File: src/rtl/shift_sensor_scanner.sv
// Scanner for a daisy-chained parallel-in/serial-out sensor chain: drives the shift clock and
// load strobe, shifts in NUM_BITS per scan, debounces across scans and publishes a stable word.
module shift_sensor_scanner #(
    parameter int                  NUM_BITS   = 32,
    parameter int                  CLK_DIV    = 100,
    parameter int                  SCAN_GAP   = 256,
    parameter int                  DEBOUNCE   = 3,
    parameter int                  INVERT     = 1,
    parameter logic [NUM_BITS-1:0] FORCE_MASK = NUM_BITS'(32'h0800_0000),
    parameter logic [NUM_BITS-1:0] FORCE_VAL  = NUM_BITS'(32'h0800_0000)
) (
    input  logic                i_clk,
    input  logic                i_reset,
    output logic                o_sr_clk,
    output logic                o_sr_load_n,
    input  logic                i_sr_data,
    input  logic                i_scan_req,
    output logic [NUM_BITS-1:0] o_data_out,
    output logic                o_data_valid,
    output logic                o_change_pulse,
    output logic                o_scan_busy
);

    localparam int DIV_W = (CLK_DIV > 1) ? $clog2(CLK_DIV) : 1;
    localparam int GAP_W = (SCAN_GAP > 1) ? $clog2(SCAN_GAP) : 1;
    localparam int BIT_W = $clog2(NUM_BITS);
    localparam int STB_W = $clog2(DEBOUNCE + 1);

    localparam logic [DIV_W-1:0] DIV_LAST = DIV_W'(CLK_DIV - 1);
    localparam logic [GAP_W-1:0] GAP_LAST = GAP_W'(SCAN_GAP - 1);
    localparam logic [BIT_W-1:0] BIT_LAST = BIT_W'(NUM_BITS - 1);
    localparam logic [STB_W-1:0] STB_MAX  = STB_W'(DEBOUNCE);

    typedef enum logic [1:0] {
        S_IDLE,
        S_LOAD,
        S_SHIFT,
        S_COMMIT
    } state_t;

    state_t              r_state;
    logic [DIV_W-1:0]    r_div_cnt;
    logic [GAP_W-1:0]    r_gap_cnt;
    logic [BIT_W-1:0]    r_bit_cnt;
    logic [STB_W-1:0]    r_stable_cnt;
    logic                r_sr_clk;
    logic                r_sr_load_n;
    logic                r_req_pend;
    logic [NUM_BITS-1:0] r_shreg;
    logic [NUM_BITS-1:0] r_prev_cand;
    logic [NUM_BITS-1:0] r_data_out;
    logic                r_data_valid;
    logic                r_change_pulse;
    logic                r_scan_busy;

    logic                w_tick;
    logic                w_rise;
    logic [NUM_BITS-1:0] w_pol;
    logic [NUM_BITS-1:0] w_cand;
    logic [STB_W-1:0]    w_stable_next;
    logic                w_publish;

    assign w_tick = (r_div_cnt == DIV_LAST);
    assign w_rise = w_tick & ~r_sr_clk;

    assign w_pol  = (INVERT != 0) ? ~r_shreg : r_shreg;
    assign w_cand = (w_pol & ~FORCE_MASK) | (FORCE_VAL & FORCE_MASK);

    // Run length of identical candidates; saturates so it never wraps back below DEBOUNCE.
    assign w_stable_next = (w_cand != r_prev_cand)  ? STB_W'(1) :
                           (r_stable_cnt == STB_MAX) ? STB_MAX   :
                                                       r_stable_cnt + STB_W'(1);
    assign w_publish = (w_stable_next == STB_MAX) && (!r_data_valid || (w_cand != r_data_out));

    // Free-running divider: sr_clk is never gated, stretched or restarted by a scan request.
    always_ff @(posedge i_clk) begin
        if (i_reset) begin
            r_div_cnt <= '0;
            r_sr_clk  <= 1'b0;
        end else if (w_tick) begin
            r_div_cnt <= '0;
            r_sr_clk  <= ~r_sr_clk;
        end else begin
            r_div_cnt <= r_div_cnt + DIV_W'(1);
        end
    end

    always_ff @(posedge i_clk) begin
        if (i_reset) begin
            r_state        <= S_IDLE;
            r_gap_cnt      <= '0;
            r_bit_cnt      <= '0;
            r_stable_cnt   <= '0;
            r_sr_load_n    <= 1'b1;
            r_req_pend     <= 1'b0;
            // NOTE: shreg and prev_cand are reset too, so an aborted scan leaves no partial word or history behind.
            r_shreg        <= '0;
            r_prev_cand    <= '0;
            r_data_out     <= '0;
            r_data_valid   <= 1'b0;
            r_change_pulse <= 1'b0;
            r_scan_busy    <= 1'b0;
        end else begin
            r_change_pulse <= 1'b0;
            if (i_scan_req) begin
                r_req_pend <= 1'b1;
            end

            case (r_state)
                S_IDLE: begin
                    if (w_rise) begin
                        if ((r_gap_cnt == GAP_LAST) || r_req_pend) begin
                            r_state     <= S_LOAD;
                            r_sr_load_n <= 1'b0;
                            r_gap_cnt   <= '0;
                            r_scan_busy <= 1'b1;
                            // A request arriving in this very cycle must survive the clear.
                            r_req_pend  <= i_scan_req;
                        end else begin
                            r_gap_cnt <= r_gap_cnt + GAP_W'(1);
                        end
                    end
                end

                S_LOAD: begin
                    if (w_rise) begin
                        r_sr_load_n <= 1'b1;
                        r_bit_cnt   <= '0;
                        r_state     <= S_SHIFT;
                    end
                end

                S_SHIFT: begin
                    if (w_rise) begin
                        r_shreg[r_bit_cnt] <= i_sr_data;
                        if (r_bit_cnt == BIT_LAST) begin
                            r_state <= S_COMMIT;
                        end else begin
                            r_bit_cnt <= r_bit_cnt + BIT_W'(1);
                        end
                    end
                end

                S_COMMIT: begin
                    r_prev_cand  <= w_cand;
                    r_stable_cnt <= w_stable_next;
                    if (w_publish) begin
                        r_data_out     <= w_cand;
                        r_data_valid   <= 1'b1;
                        r_change_pulse <= r_data_valid;
                    end
                    r_state     <= S_IDLE;
                    r_scan_busy <= 1'b0;
                end

                default: begin
                    r_state <= S_IDLE;
                end
            endcase
        end
    end

    assign o_sr_clk       = r_sr_clk;
    assign o_sr_load_n    = r_sr_load_n;
    assign o_data_out     = r_data_out;
    assign o_data_valid   = r_data_valid;
    assign o_change_pulse = r_change_pulse;
    assign o_scan_busy    = r_scan_busy;

endmodule

File: config.mk
export PLATFORM = asap7
export DESIGN_NAME = shift_sensor_scanner
export DESIGN_NICKNAME = d
export VERILOG_FILES = /design/src/rtl/shift_sensor_scanner.sv
export SDC_FILE = /design/constraint.sdc
export NUM_CORES = 1
export LEC_CHECK = 0
export BUFFER_PORTS_ARGS = -buffer_cell BUFx2_ASAP7_75t_R
export CORE_ASPECT_RATIO = 1.75
export CORE_MARGIN = 0.5
export CORE_UTILIZATION = 25
export CORNER = BC
export DETAILED_ROUTE_END_ITERATION = 16
export PLACE_DENSITY = 0.53
export SETUP_SLACK_MARGIN = 10.0
export SLEW_MARGIN = 20
export SYNTH_ARGS = -nofsm -noshare
export SYNTH_HDL_FRONTEND = slang
export SYNTH_SLANG_ARGS = --single-unit
File: constraint.sdc
# times in ps, capacitances in fF
create_clock -name i_clk -period 465 [get_ports i_clk]
set_input_delay 69.75 -clock i_clk [delete_from_list [all_inputs] [get_ports i_clk]]
set_output_delay 69.75 -clock i_clk [all_outputs]
set_load 5 [all_outputs]
# Yosys cells after proc, flatten, opt, wreduce, memory -nomap -nowiden
# Cells that the tools add are included.
[classes] addsub=4 shifts=0 magnitude_cmp=2 div_mod_pow=0 eq_ne=16 muxes=27 bitwise_logic=5 mul=0 n_reduce_logical=18
[ops] cell="32-bit inequality test" count=2
[ops] cell="32-bit bitwise mux" count=1
[ops] cell="32-bit inverter" count=1
[ops] cell="5-bit two-way mux" count=3
[ops] cell="2-bit two-way mux" count=7
[ops] cell="2-bit inequality test, second input constant" count=6
[ops] cell="1-bit two-way mux" count=10
[ops] cell="5-bit case mux with 2 select lines" count=1
[ops] cell="8-bit by 1-bit adder with 8-bit output, second input constant" count=1
[ops] cell="2-bit == test, second input constant" count=4
[ops] cell="8-bit == test, second input constant" count=1
[ops] cell="8-bit two-way mux" count=1
[ops] cell="2-bit case mux with 4 select lines" count=1
[ops] cell="4-bit AND reduction" count=2
[ops] cell="7-bit by 1-bit adder with 7-bit output, second input constant" count=1
[ops] cell="7-bit == test, second input constant" count=1
[ops] cell="5-bit by 6-bit less-than comparator with 1-bit output, second input constant" count=1
[ops] cell="2-bit AND reduction" count=3
[ops] cell="2-bit nonzero test" count=3
[ops] cell="5-bit by 1-bit adder with 5-bit output, second input constant" count=1
[ops] cell="1-bit demux with 5-bit select" count=1
[ops] cell="5-bit == test, second input constant" count=1
[ops] cell="5-bit by 1-bit >= comparator with 1-bit output, second input constant" count=1
[ops] cell="5-bit AND reduction" count=1
[ops] cell="12 further kinds" count=17
[totals] ff_bits=126 rom_bits=0 output_inout_bits=37 wordCells=86 n_memories=0 latch_bits=0 in_bits=4 ramBits=0

# Longest topological paths before layout
# Gate-level depths: netlist (run 1).
[logic_depth] word_depth=7 depth_mapped=9 depth_no_buf=6

# Worst setup path before layout (run 1)
# OpenSTA, ideal clock, no wires.
[synth_path] path_type="reg2reg" startpoint="reg r_shreg[13]" endpoint="reg r_change_pulse (netlist: o_change_pulse)" synth_period_minus_slack_ps=263.6 arrival_time_ps=248.3 n_path_buf=1 stages_incl_launch_ff=8 required_time_ps=449.7 slack_ps=201.4 setup_time_ps=15.3 cell_sequence="DFFHQNx1 -> XNOR2x2 -> OR4x1 -> OR5x2 -> OR4x1 -> AOI211x1 -> BUFx6f -> AND3x2"
[synth_between] elab_chain_cells=7 elab_cells_between_ends=9 cone_classes="3 x eq/ne; 1 x mux; 2 x bitwise; 3 x reduce/logical"
[synth_lines] item="from (decl)" line_no="49" rtl="logic [NUM_BITS-1:0] r_shreg;"
[synth_lines] item="from (signal, indexed assignment)" line_no="135" rtl="r_shreg[r_bit_cnt] <= i_sr_data;"
[synth_lines] item="32-bit inverter *" line_no="66" rtl="assign w_pol = (INVERT != 0) ? ~r_shreg : r_shreg;"
[synth_lines] item="32-bit inequality test" line_no="70" rtl="assign w_stable_next = (w_cand != r_prev_cand) ? STB_W'(1) :"
[synth_lines] item="2-bit two-way mux" line_no="70"
[synth_lines] item="2-bit == test" line_no="73" rtl="assign w_publish = (w_stable_next == STB_MAX) && (!r_data_valid || (w_cand != r_data_out));"
[synth_lines] item="1-bit logical AND *" line_no="73"
[synth_lines] item="1-bit inverter (no source line) *"
[synth_lines] item="3-bit OR reduction (no source line) *"
[synth_lines] item="to (signal assigned)" line_no="150" rtl="r_change_pulse <= r_data_valid;"
[synth_lines] item="to (decl)" line_no="53" rtl="logic r_change_pulse;"
# Every way passes the cells marked *; elsewhere a longest branch is shown, timed or not.
# A chain may end at the register's enable or synchronous reset.

# Worst setup path in the final report (run 1)
[layout_path] startpoint="reg r_shreg[3]" endpoint="reg r_data_out[16] (netlist: o_data_out[16])"
[layout_between] elab_chain_cells=6 elab_cells_between_ends=8 cone_classes="3 x eq/ne; 1 x mux; 1 x bitwise; 3 x reduce/logical"
[layout_lines] item="32-bit inverter *" line_no="66"
[layout_lines] item="32-bit inequality test" line_no="70"
[layout_lines] item="2-bit two-way mux" line_no="70"
[layout_lines] item="2-bit == test" line_no="73"
[layout_lines] item="1-bit logical AND *" line_no="73"
[layout_lines] item="2-bit AND reduction (no source line) *"
[layout_lines] item="to (signal assigned)" line_no="148" rtl="r_data_out <= w_cand;"
[layout_lines] item="to (decl)" line_no="51" rtl="logic [NUM_BITS-1:0] r_data_out;"
# Marks and branches as above.

==> flow_summary_export.csv, run 1 <==
group,metric,value,unit
worst_setup_path,worstSetupEndpointType,"flop",
detailed_routing,antenna_left,0,
detailed_routing,route.detailed.drc,0,
clock_network,post_cts_resized,0,
detailed_routing,viasPerCell,6.94,
timing,max_slew_margin,0.383,
synthesis,netlist_instances,659,
clock_network,cts-root-buf,"BUFx8",
synthesis,synth.area.top_cells,"DFFHQNx1, OA211x2, AOI221x1, NAND2x1, INVx1",
timing,worstMarginPinSlew,197,ps
synthesis,ys.flop_type,"DFFHQNx1",
floorplanning,rows,92,
worst_setup_path,worstReg2RegEnd,"o_data_out[16]",
clock_network,htree_num_levels,4,
worst_setup_path,arrival,348,ps
clock_network,clkSinkCount,124,
global_routing,track_usage,0.0694,
floorplanning,io_pins,41,
worst_setup_path,path_max_fanout,19,
clock_network,cts_tree,"done",
synthesis,synth.largest_area_cell,"DFFHQNx1",
hold_path,hold_class,"input pin to flop",
floorplanning,die_w,15.4,um
synthesis,async_reset_ff_frac,0,
global_routing,grt_overflow,0,
detailed_routing,drtIter0Drc,100,
timing,hold_viol,0,
clock_network,clk_latency,61,ps
floorplanning,coreArea,355,sq um
worst_setup_path,crit_type,"flop to flop",
clock_network,cts_hold_buf,0,
timing,hold_ws,23.4,ps
detailed_routing,wl,2.23,mm
cells_and_area,fillerInstances,1598,
global_routing,grt_max_degree,57,
cells_and_area,drive_above_1_share,0.320,
cells_and_area,syn_to_final_growth,14.3,%
hold_path,holdPathStages,2,
power_and_ir_drop,p_leak,61.8,nW
synthesis,synth_nets,663,
clock_network,postCtsSetupBuffers,0,
synthesis,yosys_warnings,1,
timing,min_period_over_period,0.655,
detailed_routing,detail_route.first_pass.iterations,4,
synthesis,ys_ff_latch,124,
detailed_routing,wl_per_cell,2.58,um
cells_and_area,fin_nets,673,
worst_setup_path,critPathLaunchType,"flop",
timing,skew,6.53,ps
cells_and_area,antenna_cells,0,
timing,post-route-min-period,304,ps
clock_network,numCtsBuffers,17,
detailed_routing,vias,6011,
global_routing,grt_pass1_vias,5476,
floorplanning,start_util,0.253,
clock_network,clkTransAtPathRegs,9,ps
synthesis,avgSynthCellArea,0.137,sq um
worst_setup_path,critical_path.reg2reg.startpoint,"r_shreg[3]",
timing,fmax,3.29,GHz
power_and_ir_drop,max-vdd-ir-drop,2730,uV
synthesis,ys_types,38,
worst_setup_path,cp-startpoint,"r_shreg[3]",
worst_setup_path,r2r_cells,7,
worst_setup_path,required,509,ps
floorplanning,die_height,26.1,um
place,gp_congestion,0.570,
synthesis,synth_seq_area_share,0.401,
clock_network,clockBufferDepth,2,
floorplanning,dieArea,401,sq um
place,dpl.hpwl,1.63,mm
place,port_buffers,40,
timing,slew_viol_final,0,
global_routing,grt_pass1_wl,3.27,mm
timing,fin_setup_tns,0,ps
synthesis,netlist.area_leader.share,0.401,
power_and_ir_drop,power_density,11000,nW/um^2
worst_setup_path,r2r_setup_slack,161,ps
flow_run,maxCapViolations,0,
timing,rsz0062_at_grt,"false",
worst_setup_path,setup.worst_path.end,"o_data_out[16]",
outcome,status,"completed",
timing,setup_viol,0,
synthesis,syn-cell-area,90.1,sq um
stage by stage:
step | instances | total power [mW] | worst slack, ps | util | cell area (sq um)
floorplan | 659 | 0.431 | 201 | - | 90.1
global placement | 834 | 0.433 | 171 | 0.266 | 94.5
detailed placement | 834 | 0.433 | 172 | 0.266 | 94.5
CTS | 866 | 1.14 | 163 | 0.290 | 103
global route | 866 | 1.15 | 153 | 0.290 | 103
finish | 866 | 1.13 | 161 | 0.290 | 103
logic make-up after synthesis:
| logic type | share of synthesized area |
|---|---|
| xor gates and xnor gates | 0.0570 |
| AOI/OAI and AO/OA | 0.242 |
| buffers and inverters | 0.0877 |
| DFF | 0.401 |
| and+or+nand+nor | 0.212 |
cell type report:
cell class,count,area [sq um],share of cell area
Timing Repair Buffer,45,3.41,0.0331
Inverter,81,3.54,0.0344
Sequential cell,124,36.2,0.351
Tap cell,184,5.37,0.0521
Clock buffer,28,8.14,0.0790
Multi-Input combinational cell,400,46.0,0.447
Clock inverter,4,0.292,0.00283
worst min path at each step:
stage / start / endpoint / slack (ps)
finish: i_scan_req / r_req_pend / 23
global route: i_scan_req / r_req_pend / 21
CTS: i_scan_req / r_req_pend / 20
detailed placement: o_sr_load_n / o_sr_load_n / 35
global placement: o_sr_load_n / o_sr_load_n / 36
floorplan: o_sr_load_n / o_sr_load_n / 34
per-layer routing:
metal / vias up / wire (um) / global-route usage
M7: - / 0 / 0
M2: 3391 / 793 / 0.135
M6: 0 / 0 / 0
M4: 62 / 89 / 0.0146
M1: 2348 / - / -
M3: 210 / 1260 / 0.156
M5: 0 / 91 / 0.0289
flip-flops by register name, indices dropped and copies added (netlist names), 2 cells and up:
name and flops:
r_gap_cnt 8, o_data_out 32, r_prev_cand 32, r_stable_cnt 2, r_div_cnt 7, r_shreg 31, r_bit_cnt 5, r_state 2
placed cells by master (no fill, tap or decap), types with 8 or more instances in the layout:
cell type  netlist  final
AND2x2          15     15
AND3x1          30     30
AO21x1           8      8
AOI221x1        27     27
BUFx16f          0     16
BUFx2           45     40
DFFHQNx1       124    124
INVx1           81     81
NAND2x1         43     43
NOR2x1          19     19
OA211x2         56     56
OA21x2           9      9
OAI21x1         23     23
OAI22x1          9      9
OR2x2           20     20
OR3x1           37     37
OR4x1           17     17
OR5x1           11     11
XNOR2x2         12     12
XOR2x2          20     20
where the power goes:
group	total, mW	internal, mW	leakage (nW)	switching [mW]
registers	0.407	0.406	20.4	0.00163
clock network	0.709	0.505	8.34	0.205
logic	0.0144	0.00367	33.0	0.0107
Yosys cell counts, types with 2 or more instances:
| library cell | count |
|---|---|
| AND3x1 | 30 |
| AOI211x1 | 2 |
| OAI22x1 | 9 |
| OR4x2 | 2 |
| AOI221x1 | 27 |
| OA21x2 | 9 |
| AO22x1 | 6 |
| OA211x2 | 56 |
| BUFx3 | 3 |
| AOI22x1 | 6 |
| AOI21x1 | 4 |
| BUFx4f | 2 |
| AND2x2 | 15 |
| XNOR2x2 | 12 |
| OR5x1 | 11 |
| BUFx6f | 4 |
| AND4x1 | 6 |
| OR4x1 | 17 |
| NOR2x1 | 19 |
| DFFHQNx1 | 124 |
| XOR2x2 | 20 |
| OA22x2 | 2 |
| OAI21x1 | 23 |
| NAND2x1 | 43 |
| AO21x1 | 8 |
| OR2x2 | 20 |
| AO221x1 | 7 |
| BUFx2 | 45 |
| NAND3x1 | 2 |
| OR3x1 | 37 |
| INVx1 | 81 |
critical path, cell delays in order, from the launching register on:
cell and delay [ps]:
DFFHQNx1 55, AO22x2 27, OR5x1 32, OR4x1 37, OR5x1 32, AO21x1 37, BUFx3 35, AOI221x1 18
No activity file was read; power rests on OpenSTA's default activity.
==> run 2, diff against run 1 <==
- clock period: 465 -> 294 ps (I/O delays scaled with it)
==> flow_summary_export.csv, run 2 (synthesized netlist as in run 1, its figures left out) <==
group,metric,value,unit
floorplanning,die_height,26.1,um
flow_run,maxCapViolations,0,
worst_setup_path,worstSetupEndpointType,"flop",
timing,skew,7.71,ps
worst_setup_path,setup.worst_path.end,"o_data_out[18]",
clock_network,cts-root-buf,"BUFx8",
outcome,status,"completed",
worst_setup_path,path_max_fanout,21,
floorplanning,start_util,0.253,
detailed_routing,vias,6200,
floorplanning,dieArea,401,sq um
timing,min_period_over_period,0.904,
place,port_buffers,40,
worst_setup_path,worstReg2RegEnd,"o_data_out[18]",
clock_network,clkTransAtPathRegs,9,ps
clock_network,clk_latency,62,ps
timing,post-route-min-period,266,ps
timing,fmax,3.76,GHz
global_routing,grt_pass1_vias,5613,
detailed_routing,detail_route.first_pass.iterations,2,
worst_setup_path,arrival,316,ps
clock_network,htree_num_levels,4,
power_and_ir_drop,power_density,16600,nW/um^2
worst_setup_path,required,345,ps
floorplanning,io_pins,41,
timing,rsz0062_at_grt,"false",
clock_network,post_cts_resized,0,
clock_network,clockBufferDepth,2,
clock_network,postCtsSetupBuffers,0,
timing,hold_viol,0,
cells_and_area,fin_nets,698,
detailed_routing,viasPerCell,6.96,
floorplanning,coreArea,355,sq um
cells_and_area,fin_util,0.295,
floorplanning,rows,92,
timing,setup_viol,0,
worst_setup_path,critPathLaunchType,"flop",
timing,worstMarginPinSlew,113,ps
worst_setup_path,cp-startpoint,"r_shreg[7]",
power_and_ir_drop,p_leak,65.6,nW
timing,max_slew_margin,0.648,
detailed_routing,drtIter0Drc,136,
cells_and_area,final_common_cell,"DFFHQNx1",
global_routing,grt_pass1_wl,3.32,mm
global_routing,grt_max_degree,48,
power_and_ir_drop,max-vdd-ir-drop,4710,uV
worst_setup_path,r2r_setup_slack,28,ps
timing,slew_viol_final,0,
detailed_routing,wl_per_cell,2.51,um
clock_network,numCtsBuffers,17,
worst_setup_path,critical_path.reg2reg.startpoint,"r_shreg[7]",
cells_and_area,drive_above_1_share,0.344,
worst_setup_path,crit_type,"flop to flop",
detailed_routing,route.detailed.drc,0,
cells_and_area,final_cell_mix,"DFFHQNx1, INVx1, OA211x2",
worst_setup_path,r2r_cells,7,
detailed_routing,antenna_left,0,
hold_path,hold_class,"input pin to flop",
clock_network,clkSinkCount,124,
global_routing,grt_overflow,0,
timing,fin_setup_tns,0,ps
clock_network,cts_hold_buf,1,
floorplanning,die_w,15.4,um
place,dpl.hpwl,1.69,mm
cells_and_area,antenna_cells,0,
cells_and_area,syn_to_final_growth,16.4,%
global_routing,track_usage,0.0703,
clock_network,cts_tree,"done",
detailed_routing,wl,2.24,mm
place,gp_congestion,0.564,
run 2: how the worst min path moves through the flow:
stage                      startpoint     endpoint  cells after the start
after floorplan           o_sr_load_n  o_sr_load_n                      1
after global placement    o_sr_load_n  o_sr_load_n                      1
after detailed placement  o_sr_load_n  o_sr_load_n                      1
after CTS                  i_scan_req   r_req_pend                      3
after global routing       i_scan_req   r_req_pend                      3
final                      i_scan_req   r_req_pend                      3
run 2: report_power, final:
part | total [mW] | internal (mW) | switching [mW]
registers | 0.644 | 0.641 | 0.00253
clock network | 1.08 | 0.753 | 0.324
logic | 0.0226 | 0.00595 | 0.0166
run 2: routing by layer:
| layer | GRT usage | up-vias | routed length (um) |
|---|---|---|---|
| M7 | 0 | - | 0 |
| M6 | 0 | 0 | 0 |
| M5 | 0.0186 | 0 | 49 |
| M4 | 0.0199 | 43 | 86 |
| M3 | 0.164 | 205 | 1300 |
| M2 | 0.134 | 3554 | 802 |
| M1 | - | 2398 | - |
run 2: worst max-delay path: stages (launching register included):
cell and delay [ps]:
DFFHQNx1 49, XNOR2x2 30, OR4x1 26, OR4x1 37, OR4x1 37, AOI211x1 19, BUFx6f 21, AOI221x1 21
run 2: layout make-up:
class	instances	area, sq um
timing repair buffer	70	5.76
tap	184	5.37
fill	1598	251
inverter	81	3.54
sequential	124	36.2
multi-input combinational	400	46.0
clock inverter	5	0.394
clock buffer	27	7.65
run 2: per-stage QoR:
step / worst slack (ps) / cell area (sq um) / hold WS, ps / power [mW] / cells
2_1_floorplan: 30.4 / 90.1 / 34.1 / 0.681 / 659
3_3_place_gp: 31.2 / 96.8 / 35.2 / 0.684 / 858
3_5_place_dp: 30.4 / 96.8 / 35.5 / 0.684 / 858
4_1_cts: 29.9 / 105 / 8.84 / 1.75 / 891
5_1_grt: 21.5 / 105 / 8.71 / 1.78 / 891
6_report: 28.3 / 105 / 9.79 / 1.74 / 891
==> run 3, diff against run 2 <==
- PLACE_DENSITY: 0.53 -> not set
==> flow_summary_export.csv, run 3 (synthesized netlist as in run 1, its figures left out) <==
group,metric,value,unit
place,place_inst,860,
power_and_ir_drop,pwr-share-seq,0.377,
global_routing,track_usage,0.0672,
clock_network,htree_num_levels,4,
detailed_routing,route.m4.wl,102,um
worst_setup_path,worstReg2RegEnd,"o_data_out[20]",
floorplanning,die_height,26.1,um
power_and_ir_drop,p_int,1.36,mW
timing,rsz0062_at_grt,"false",
timing,fin_setup_tns,0,ps
detailed_routing,vias,6221,
clock_network,post_cts_resized,0,
hold_path,holdPathStages,3,
global_routing,grt_pass1_wl,3.20,mm
floorplanning,dieArea,401,sq um
cells_and_area,antenna_cells,0,
clock_network,numCtsBuffers,17,
clock_network,clockBufferDepth,2,
global_routing,grt_overflow,0,
cells_and_area,final_common_cell,"DFFHQNx1",
worst_setup_path,arrival,320,ps
cells_and_area,finalNonFillerCells,893,
worst_setup_path,r2r_setup_slack,24,ps
detailed_routing,wl_per_cell,2.43,um
timing,hold_viol,0,
detailed_routing,drtIter0Drc,132,
detailed_routing,route.detailed.drc,0,
worst_setup_path,critical_path_buf_inv_count,1,
detailed_routing,wl,2.17,mm
floorplanning,rows,92,
timing,worstMarginPinSlew,122,ps
detailed_routing,m2_length,756,um
cells_and_area,fin_nets,700,
worst_setup_path,critPathSlowestCell,"DFFHQNx1",
worst_setup_path,critPathLaunchType,"flop",
detailed_routing,detail_route.first_pass.iterations,4,
flow_run,maxCapViolations,0,
cells_and_area,syn_to_final_growth,16.3,%
timing,skew,7.14,ps
worst_setup_path,worstSetupEndpointType,"flop",
clock_network,clkTransAtPathRegs,10,ps
clock_network,postCtsSetupBuffers,0,
timing,slew_viol_final,0,
power_and_ir_drop,p_comb_frac,0.014,
worst_setup_path,cp_top_family,"simple AND/OR/NAND/NOR gates",
worst_setup_path,critical_path.reg2reg.startpoint,"r_shreg[31]",
floorplanning,io_pins,41,
timing,fmax,3.71,GHz
detailed_routing,route.top_layer_used,"M5",
power_and_ir_drop,power_density,16300,nW/um^2
timing,setup_viol,0,
worst_setup_path,crit_chain,"AO22x1 > OR5x1 > OR4x2 > OR4x1 > AOI211x1 > BUFx6f > AOI221x1",
worst_setup_path,critPathMaxStageDelay,53,ps
timing,post-route-min-period,270,ps
worst_setup_path,path_max_fanout,22,
floorplanning,die_w,15.4,um
clock_network,clk_latency,62,ps
global_routing,grt_pass1_vias,5642,
clock_network,clkSinkCount,124,
place,gp_congestion,0.592,
place,dpl.hpwl,1.62,mm
cells_and_area,drive_above_1_share,0.346,
outcome,status,"completed",
clock_network,cts_hold_buf,1,
clock_network,cts_tree,"done",
detailed_routing,antenna_left,0,
floorplanning,coreArea,355,sq um
clock_network,cts-root-buf,"BUFx8",
place,port_buffers,40,
timing,max_slew_margin,0.617,
cells_and_area,final_cell_mix,"DFFHQNx1, INVx1, OA211x2",
worst_setup_path,required,345,ps
power_and_ir_drop,p_sw,0.342,mW
power_and_ir_drop,p_leak,65.5,nW
detailed_routing,wl_m3,1.25,mm
hold_path,hp-start,"i_scan_req",
hold_path,hold_class,"input pin to flop",
worst_setup_path,r2r_cells,7,
detailed_routing,viasPerCell,6.97,
hold_path,whs_endpoint,"r_req_pend",
power_and_ir_drop,power.share.switching,0.200,
global_routing,grt_max_degree,53,
floorplanning,start_util,0.253,
power_and_ir_drop,max-vdd-ir-drop,5380,uV
worst_setup_path,crit_type,"flop to flop",
worst_setup_path,cp-startpoint,"r_shreg[31]",
power_and_ir_drop,pwr-share-clk,0.609,
timing,min_period_over_period,0.917,
run 3: power groups by stage:
stage	sequential [mW]	clock, mW	combinational [mW]
after floorplan	0.661	0	0.0203
after global placement	0.661	0	0.0233
after detailed placement	0.661	0	0.0233
after CTS	0.644	1.05	0.0237
after global routing	0.643	1.07	0.0246
final	0.644	1.04	0.0236
run 3: metal layers:
layer / vias up / GRT usage
M1: 2402 / -
M2: 3526 / 0.127
M3: 243 / 0.158
M4: 50 / 0.0160
M5: 0 / 0.0201
M6: 0 / 0
M7: - / 0
run 3: worst max-delay path by stage:
stage	end	slack [ps]	depth (start not counted)
floorplan	o_change_pulse	30	7
global placement	o_data_out[22]	30	7
detailed placement	o_data_out[22]	28	7
CTS	o_data_out[22]	31	7
global route	o_data_out[20]	20	7
finish	o_data_out[20]	24	7
run 3: through the flow:
step	hold WS, ps	worst slack, ps	instance area (sq um)	utilization	power (mW)
final	10.9	24.5	105	0.295	1.71
after global routing	8.38	19.7	105	0.295	1.73
after CTS	8.25	30.8	105	0.295	1.71
after detailed placement	35.7	28.4	97.0	0.273	0.684
after global placement	35.2	29.8	97.0	0.273	0.684
after floorplan	34.1	30.4	90.1	-	0.681
run 3: layout make-up:
type,count,area [sq um]
Fill cell,1615,251
Multi-Input combinational cell,400,46.0
Sequential cell,124,36.2
Clock buffer,26,7.30
Timing Repair Buffer,72,5.93
Tap cell,184,5.37
Inverter,81,3.54
Clock inverter,6,0.467
run 3: tightest hold or removal path, cell delays in order:
cell,delay (ps)
BUFx2,10
BUFx2,12
OA21x2,15
